--- src/rtl/butterworth_pkg.sv ---
// Shared types and constants for the time-multiplexed biquad cascade.
package butterworth_pkg;

  typedef enum logic [1:0] {
    IDLE = 2'd0,
    MAC  = 2'd1,
    OUT  = 2'd2
  } state_t;

  // Coefficient order within one section's block of five
  localparam int B0    = 0;
  localparam int B1    = 1;
  localparam int B2    = 2;
  localparam int A1    = 3;
  localparam int A2    = 4;
  localparam int TERMS = 5;

  // Four guard bits cover the sum of five full-scale products
  function automatic int acc_width(input int data_w, input int coef_w);
    return data_w + coef_w + 4;
  endfunction

endpackage

--- src/rtl/biquad_mac.sv ---
// Shared multiply-accumulate with rounding and DATA_W reduction of each section result.
// Define BUTTERWORTH_SAT_EN to saturate section results; otherwise they wrap.
module biquad_mac
  import butterworth_pkg::*;
#(
  parameter int DATA_W = 16,
  parameter int COEF_W = 16,
  parameter int FRAC_W = 14
) (
  input  logic                     CLK,
  input  logic                     RST_N,
  input  logic                     en,
  input  logic                     last,
  input  logic                     sub,
  input  logic signed [DATA_W-1:0] sample,
  input  logic signed [COEF_W-1:0] coef,
  output logic signed [DATA_W-1:0] result
);

  localparam int ACC_W  = acc_width(DATA_W, COEF_W);
  localparam int PROD_W = DATA_W + COEF_W;
  localparam logic signed [ACC_W-1:0] RND  = ACC_W'(2 ** (FRAC_W - 1));
  localparam logic signed [ACC_W-1:0] MAXV = {{(ACC_W-DATA_W+1){1'b0}}, {(DATA_W-1){1'b1}}};
  localparam logic signed [ACC_W-1:0] MINV = {{(ACC_W-DATA_W+1){1'b1}}, {(DATA_W-1){1'b0}}};

  logic signed [PROD_W-1:0] prod;
  logic signed [ACC_W-1:0]  term;
  logic signed [ACC_W-1:0]  sum;
  logic signed [ACC_W-1:0]  shifted;
  logic signed [ACC_W-1:0]  acc_reg;

  assign prod    = PROD_W'(sample) * PROD_W'(coef);
  assign term    = sub ? -ACC_W'(prod) : ACC_W'(prod);
  assign sum     = acc_reg + term;
  assign shifted = (sum + RND) >>> FRAC_W;

`ifdef BUTTERWORTH_SAT_EN
  always_comb begin
    result = shifted[DATA_W-1:0];
    if (shifted > MAXV)      result = MAXV[DATA_W-1:0];
    else if (shifted < MINV) result = MINV[DATA_W-1:0];
  end
`else
  logic unused_hi;
  assign unused_hi = ^{shifted[ACC_W-1:DATA_W], MAXV, MINV};
  assign result    = shifted[DATA_W-1:0];
`endif

  // The final term of a section is folded in combinationally, so the accumulator restarts at zero
  always_ff @(posedge CLK or negedge RST_N) begin
    if (!RST_N)    acc_reg <= '0;
    else if (en)   acc_reg <= last ? '0 : sum;
  end

endmodule

--- src/rtl/butterworth_biquad_cascade.sv ---
// N_SEC Direct Form I biquads sharing one MAC, one term per cycle; sample-in/sample-out handshakes.
// Define BUTTERWORTH_SAT_EN to saturate each section result instead of wrapping.
module butterworth_biquad_cascade
  import butterworth_pkg::*;
#(
  parameter int DATA_W = 16,
  parameter int COEF_W = 16,
  parameter int FRAC_W = 14,
  parameter int N_SEC  = 2
) (
  input  logic                             CLK,
  input  logic                             RST_N,
  input  logic signed [DATA_W-1:0]         in_data,
  input  logic                             in_valid,
  output logic                             in_ready,
  output logic signed [DATA_W-1:0]         out_data,
  output logic                             out_valid,
  input  logic                             out_ready,
  input  logic                             coef_we,
  input  logic [$clog2(5*N_SEC)-1:0]       coef_addr,
  input  logic signed [COEF_W-1:0]         coef_wdata,
  output logic                             busy
);

  localparam int N_COEF = TERMS * N_SEC;
  localparam int AW     = $clog2(N_COEF);
  localparam int SW     = (N_SEC > 1) ? $clog2(N_SEC) : 1;
  localparam logic [AW:0] COEF_LIMIT = (AW+1)'(N_COEF);
  localparam logic signed [COEF_W-1:0] ONE = COEF_W'(2 ** FRAC_W);

  state_t state_reg, state_next;
  logic [AW-1:0] idx_reg;
  logic [2:0]    term_reg;
  logic [SW-1:0] sec_reg;
  logic signed [DATA_W-1:0] cur_x_reg, out_data_reg;
  logic signed [COEF_W-1:0] coef_mem [N_COEF];
  logic signed [DATA_W-1:0] x1_mem [N_SEC];
  logic signed [DATA_W-1:0] x2_mem [N_SEC];
  logic signed [DATA_W-1:0] y1_mem [N_SEC];
  logic signed [DATA_W-1:0] y2_mem [N_SEC];

  logic signed [DATA_W-1:0] operand, res;
  logic mac_en, last_term, last_sec, coef_wr;

  assign mac_en    = (state_reg == MAC);
  assign last_term = (term_reg == 3'(A2));
  assign last_sec  = (sec_reg == SW'(N_SEC - 1));
  assign coef_wr   = coef_we && (state_reg == IDLE) && ({1'b0, coef_addr} < COEF_LIMIT);
  assign out_data  = out_data_reg;

  always_comb begin
    operand = cur_x_reg;
    case (term_reg)
      3'(B1):  operand = x1_mem[sec_reg];
      3'(B2):  operand = x2_mem[sec_reg];
      3'(A1):  operand = y1_mem[sec_reg];
      3'(A2):  operand = y2_mem[sec_reg];
      default: operand = cur_x_reg;
    endcase
  end

  biquad_mac #(.DATA_W(DATA_W), .COEF_W(COEF_W), .FRAC_W(FRAC_W)) u_mac (
    .CLK    (CLK),
    .RST_N  (RST_N),
    .en     (mac_en),
    .last   (last_term),
    .sub    (term_reg >= 3'(A1)),
    .sample (operand),
    .coef   (coef_mem[idx_reg]),
    .result (res)
  );

  always_ff @(posedge CLK or negedge RST_N) begin
    if (!RST_N) state_reg <= IDLE;
    else        state_reg <= state_next;
  end

  always_comb begin
    state_next = state_reg;
    in_ready   = 1'b0;
    out_valid  = 1'b0;
    busy       = 1'b1;
    case (state_reg)
      IDLE: begin
        in_ready = 1'b1;
        busy     = 1'b0;
        if (in_valid) state_next = MAC;
      end
      MAC:  if (last_term && last_sec) state_next = OUT;
      OUT: begin
        out_valid = 1'b1;
        if (out_ready) state_next = IDLE;
      end
      default: state_next = IDLE;
    endcase
  end

  // Sequencing: coefficient index, term within section, and the section's input sample
  always_ff @(posedge CLK or negedge RST_N) begin
    if (!RST_N) begin
      idx_reg      <= '0;
      term_reg     <= '0;
      sec_reg      <= '0;
      cur_x_reg    <= '0;
      out_data_reg <= '0;
    end else if (state_reg == IDLE) begin
      idx_reg  <= '0;
      term_reg <= '0;
      sec_reg  <= '0;
      if (in_valid) cur_x_reg <= in_data;
    end else if (mac_en) begin
      idx_reg <= idx_reg + AW'(1);
      if (last_term) begin
        term_reg  <= '0;
        sec_reg   <= sec_reg + SW'(1);
        cur_x_reg <= res;
        if (last_sec) out_data_reg <= res;
      end else begin
        term_reg <= term_reg + 3'd1;
      end
    end
  end

  always_ff @(posedge CLK or negedge RST_N) begin
    if (!RST_N) begin
      for (int i = 0; i < N_COEF; i++) coef_mem[i] <= ((i % TERMS) == B0) ? ONE : '0;
    end else if (coef_wr) begin
      coef_mem[coef_addr] <= coef_wdata;
    end
  end

  always_ff @(posedge CLK or negedge RST_N) begin
    if (!RST_N) begin
      for (int i = 0; i < N_SEC; i++) begin
        x1_mem[i] <= '0;
        x2_mem[i] <= '0;
        y1_mem[i] <= '0;
        y2_mem[i] <= '0;
      end
    end else if (mac_en && last_term) begin
      x2_mem[sec_reg] <= x1_mem[sec_reg];
      x1_mem[sec_reg] <= cur_x_reg;
      y2_mem[sec_reg] <= y1_mem[sec_reg];
      y1_mem[sec_reg] <= res;
    end
  end

endmodule

--- config.mk ---
export PLATFORM = ihp-sg13g2
export DESIGN_NAME = butterworth_biquad_cascade
export DESIGN_NICKNAME = d
export VERILOG_FILES = /design/src/rtl/butterworth_pkg.sv /design/src/rtl/biquad_mac.sv /design/src/rtl/butterworth_biquad_cascade.sv
export SDC_FILE = /design/constraint.sdc
export NUM_CORES = 2
export LEC_CHECK = 0
export ABC_CLOCK_PERIOD_IN_PS = 6960
export BUFFER_PORTS_ARGS = -buffer_cell sg13g2_buf_2
export CORE_UTILIZATION = 40
export DETAILED_ROUTE_END_ITERATION = 7
export SLEW_MARGIN = 40
export SYNTH_ARGS = -nofsm -noshare
export SYNTH_HDL_FRONTEND = slang
export SYNTH_HIERARCHICAL = 1
export SYNTH_SLANG_ARGS = --single-unit
--- constraint.sdc ---
create_clock -name CLK -period 6.96 [get_ports CLK]
set_clock_uncertainty 0.1 [all_clocks]
set_input_delay 0.348 -clock CLK [delete_from_list [all_inputs] [get_ports CLK]]
set_output_delay 0.348 -clock CLK [all_outputs]
set_load 0.01 [all_outputs]
# Yosys cells after proc, flatten, opt, wreduce, memory -nomap -nowiden
# Index checks and enable logic that the tools add are counted.
# W data, S select, Z words.
# classes
add_sub_neg,6
multipliers,1
div,0
n_lt_le_gt_ge,7
n_eq_ne,9
shift,0
muxes,46
bitwise_logic,4
n_reduce_logical,13
# op_table
cell,count
$mux W16,20
$bwmux W160,1
$bwmux W32,4
$mux W36,2
$bmux W16 S4,1
$demux W16 S4,1
$pmux W16 S4,1
$add A36 B36 Y36,1
$neg A32 Y36,1
$mul A16 B16 Y32,1
$add A30 B15 Y30 const B,1
$demux W16 S1,1
$ge A5 B5 Y1 const B,2
$not A4 Y5,2
$mux W3,3
$mux W4,2
$eq A3 B2 Y1 const B,2
$logic_and A1 B1 Y1,6
$mux W1,6
$mux W2,3
$pmux W2 S3,1
$reduce_and A3 Y1,2
$lt A5 B1 Y1 const B,1
$add A4 B1 Y4 const B,1
18 further kinds,20
# word_totals
register_bits,366
latch_bits,0
ram_bits,0
rom_bits,0
input_bits,41
out_inout_bits,19
wordCells,111
mem_count,0

# Depth between registers and ports, before layout
# logic_depth
word_depth,13
depth_mapped,58
mapped_depth_nobuf,40

# Cells and area by module
# The synthesis kept the hierarchy.
# modules_own_cells
mod,instances,cells_each,area_per_inst_um2,seq_area_each_um2
biquad_mac,1,3169,33408.9,1469.7
butterworth_biquad_cascade,1,1112,27456.1,15382.5

# Worst setup path before layout
# No wires, ideal clock.
# synth_timing
path_kind,register to register
start,reg sec_reg (netlist: last_sec)
end,reg cur_x_reg[15]
setup_ps,122
arrival_time_ps,6257
required_time_ps,6738
setup_slack_ps,481
path_stages_with_launch,54
path_buffers,14
period_less_slack_ps,6479
path_cell_list,dfrbpq_1 > buf_1 > buf_2 > buf_1 > mux2_1 > a22oi_1 > nand3_1 > buf_2 > nand2_1 > xor2_1 > xor2_1 > o21ai_1 > buf_1 > a221oi_1 > nor4_1 > or4_1 > buf_1 > mux2_1 > [18 not listed] > o21ai_1 > nand4_1 > buf_2 > o21ai_1 > a21oi_2 > o21ai_1 > a22oi_1 > buf_4 > o21ai_1 > a21oi_2 > or3_1 > buf_1 > and3_2 > nor4_2 > nand3_1 > xnor2_1 > mux2_1 > mux2_1
# synth_via
elab_chain_cells,13
word_cells_on_any_way,22
classes_between,3 x add/sub; 1 x mul; 17 x mux; 1 x bitwise
# synth_rtl
element,line,source
start: declaration,butterworth_biquad_cascade.sv:34,logic [SW-1:0] sec_reg;
start signal: assignment,butterworth_biquad_cascade.sv:115,sec_reg <= sec_reg + SW'(1);
$not A1 Y2 (not written as such) *,--,
"$mux W16, on equally long branches (3 in series)",--,
$pmux W16 S4 *,butterworth_biquad_cascade.sv:53,case (term_reg)
net operand[10],butterworth_biquad_cascade.sv:42,"logic signed [DATA_W-1:0] operand, res;"
$mul A16 B16 Y32 *,biquad_mac.sv:32,assign prod = PROD_W'(sample) * PROD_W'(coef);
$neg A32 Y36,biquad_mac.sv:33,assign term = sub ? -ACC_W'(prod) : ACC_W'(prod);
$mux W36 *,biquad_mac.sv:33,
$add A36 B36 Y36 *,biquad_mac.sv:34,assign sum = acc_reg + term;
$add A30 B15 Y30 *,biquad_mac.sv:35,assign shifted = (sum + RND) >>> FRAC_W;
net res[15],butterworth_biquad_cascade.sv:42,
$mux W16 *,butterworth_biquad_cascade.sv:113,if (last_term) begin
$mux W16 *,butterworth_biquad_cascade.sv:111,end else if (mac_en) begin
$mux W16 *,butterworth_biquad_cascade.sv:106,end else if (state_reg == IDLE) begin
end signal: assignment,butterworth_biquad_cascade.sv:110,if (in_valid) cur_x_reg <= in_data;
end signal: assignment,butterworth_biquad_cascade.sv:116,cur_x_reg <= res;
end: declaration,butterworth_biquad_cascade.sv:35,"logic signed [DATA_W-1:0] cur_x_reg, out_data_reg;"
# Mark *: on every way through the listed nets, which the timed path passes. The rest lies on a longest branch. The select of a mux whose other input is x is not followed.
# A chain may end at the register's enable or synchronous reset.

# Worst setup path in the final report
# layout_timing
start,reg term_reg[0]
end,reg cur_x_reg[15]
# layout_via
elab_chain_cells,10
word_cells_on_any_way,16
classes_between,3 x add/sub; 1 x mul; 1 x order compare; 4 x eq/ne; 5 x mux; 2 x reduce/logical
# layout_rtl
element,line,source
start: declaration,butterworth_biquad_cascade.sv:33,logic [2:0] term_reg;
start signal: assignment,butterworth_biquad_cascade.sv:119,term_reg <= term_reg + 3'd1;
"$eq A3 B3 Y1, or another cell as far along",butterworth_biquad_cascade.sv:53,
$pmux W16 S4 *,butterworth_biquad_cascade.sv:53,
net operand[6],butterworth_biquad_cascade.sv:42,
$mul A16 B16 Y32 *,biquad_mac.sv:32,
$neg A32 Y36,biquad_mac.sv:33,
$mux W36 *,biquad_mac.sv:33,
$add A36 B36 Y36 *,biquad_mac.sv:34,
$add A30 B15 Y30 *,biquad_mac.sv:35,
net res[15],butterworth_biquad_cascade.sv:42,
$mux W16 *,butterworth_biquad_cascade.sv:113,
$mux W16 *,butterworth_biquad_cascade.sv:111,
$mux W16 *,butterworth_biquad_cascade.sv:106,
# Marked as above.

==> results_dict.tcl <==
set metrics [dict create \
    ys_types 43 \
    tightest_slew_ns 0.477 \
    wl_metal2_um 63500 \
    ys_seq_area_frac 0.277 \
    hold_buffers 0 \
    nets 4955 \
    clk_pin_slew_worst_paths_ns 0.02 \
    num_antenna_cells 0 \
    cp.arrival_ns 6.97 \
    hold_class "in2reg" \
    timing.final.crit_share 0.994 \
    yosys.cell_count.top_type "nand2_1" \
    outcome "complete, no violations" \
    syn_nets 4322 \
    grt_start_max_net_pins 9 \
    ant_nets 0 \
    synthFlopType "dfrbpq_1" \
    numCtsBuffers 52 \
    drt_iter0_drc 1704 \
    synthCells 4281 \
    slowest_stage "o21ai_1" \
    regMostFlops "coef_mem" \
    io_buffers 59 \
    die_y_um 425 \
    seq_area_sq_um 16900 \
    largest_reg_flops 160 \
    top_layer "Metal5" \
    dieArea_sq_um 181000 \
    final_cells 4917 \
    clk_latency_ns 0.28 \
    clockBufferDepth 3 \
    die_w_um 425 \
    yosysWarnings 4 \
    worstSetupEndpointType "flop" \
    whs_ns 0.175 \
    cp_common_cell "o21ai_1" \
    synthTopCellsByArea "dfrbpq_1 28%, mux2_1 14%, xnor2_1 10%" \
    metal3_length_um 55300 \
    grt_pass1_wl_um 191000 \
    gp_congestion 0.476 \
    io_pins 60 \
    synth_commonest_cells "479 x nand2_1, 453 x mux2_1, 430 x xnor2_1, 354 x o21ai_1, 344 x dfrbpq_1" \
    area_delta_synth_final_pct 11.8 \
    synth.avg_cell_area_sq_um 14.2 \
    grt_pass1_vias 29900 \
    cts_tree "done" \
    cts.sinks 344 \
    wl_per_cell_um 25.3 \
    maxSlewViolCount 0 \
    rrSetupSlack_ns 0.04 \
    cp_max_fo 8 \
    critPathRequiredTime_ns 7.01 \
    vias 31000 \
    fin_util 0.453 \
    routed_wl_um 124000 \
    max_freq_mhz 145 \
    ys_ff_latch 344 \
    crit_path_start_kind "flop" \
    row_count 102 \
    cts-root-buf "buf_16" \
    worstSetupPathType "reg2reg" \
    grt_overflow 0 \
    synth_top_area_share 0.277 \
    layout-drive-gt1-share 0.0905 \
    core_sq_um 150000 \
    antenna_found_initial 0 \
    dpl_cell_area_sq_um 62900 \
    period_needed_ns 6.92 \
    cap_violations 0 \
    setup_viol 0 \
    first_pass_iters 5 \
    tap_cells 0 \
    rsz0062_at_grt "true" \
    hold_viol_final 0 \
    fin_area_sq_um 68100 \
    dpl.cell_count 4645 \
    synth_top_area_cell "dfrbpq_1" \
    track_usage 0.0843 \
    remaining_drc_errors 0 \
    multi_input_comb_area_sq_um 39000 \
    synth_area_sq_um 60900 \
    fillCellCount 9022 \
    dr_wl_metal4_um 5580 \
    relSlewSlack 0.810 \
    dp_hpwl_um 98800 \
    drt-vias-per-instance 6.31 \
    cts-htree-levels 3 \
    fanout_violations 0 \
    initial_core_util 0.405 \
    slowest_delay_ns 0.23 \
]
## repair_timing
item                                    4_1_cts  5_1_grt
resized for setup                            13      188
pin swaps                                    23      174
endpoints found under the setup margin       12       30
setup buffers                                27      191
gates cloned                                  0        0
hold endpoints to repair                      0        0
## layer usage
metal   up-vias  global-route usage
Metal1    16100                   -
Metal2    14200               0.201
Metal3      771               0.140
Metal4        8             0.00163
Metal5        -                   0
## metrics by stage
stage	TNS (ns)	worst slack (ns)
6_report	0	0.0448
5_1_grt	-4.90	-0.455
4_1_cts	0	0.00245
3_5_place_dp	-2.25	-0.253
3_3_place_gp	-0.0659	-0.0467
2_1_floorplan	0	0.481
## critical path: cells and delay by family, from the launching register on
family | cells | cell delay (ns)
buffers and inverters | 11 | 1.23
XOR/XNOR | 6 | 0.88
AND/OR/NAND/NOR | 13 | 1.69
multiplexers | 3 | 0.43
AO/OA/AOI/OAI | 17 | 2.21
flip-flops | 1 | 0.22
## layout by cell type (no fill, tap or decap), types with 109 or more instances in the layout
cell type,netlist,routed
a22oi_1,119,119
nor2_1,241,233
dfrbpq_1,344,338
inv_1,113,109
buf_2,88,184
nand2_1,479,468
xor2_1,160,160
mux2_1,453,453
a21oi_1,201,193
o21ai_1,354,354
xnor2_1,430,430
buf_1,281,785
## logic make-up (layout without fill, tap and decap cells)
kind of cell           Yosys count  in the layout  synth area share
AO/OA/AOI/OAI                  818            818             0.135
XOR/XNOR                       590            590             0.141
buffers and inverters          584           1220            0.0895
flip-flops                     344            344             0.277
multiplexers                   476            476             0.148
AND/OR/NAND/NOR               1469           1469             0.210
## path summary, 6_finish.rpt
| path | to | startpoint | cells after the start |
|---|---|---|---|
| min reg2reg | u_mac/acc_reg[4] | u_mac/acc_reg[4] | 2 |
| max | cur_x_reg[15] | term_reg[0] | 50 |
| max in group asynchronous | x2_mem[12] | RST_N | 8 |
| min | state_reg[1] | out_ready | 3 |
| max reg2reg | cur_x_reg[15] | term_reg[0] | 50 |
| min in group asynchronous | coef_mem[74] | RST_N | 2 |
## cell type report
cell class              count  share of cell area
clock buffers              57              0.0380
repair buffers           1045               0.131
flip-flops and latches    344               0.248
multi-input cells        3353               0.573
inverters                 118             0.00995
Power is not shown: default switching activity piles up to over one toggle a cycle in this logic, so the estimate is an artifact.
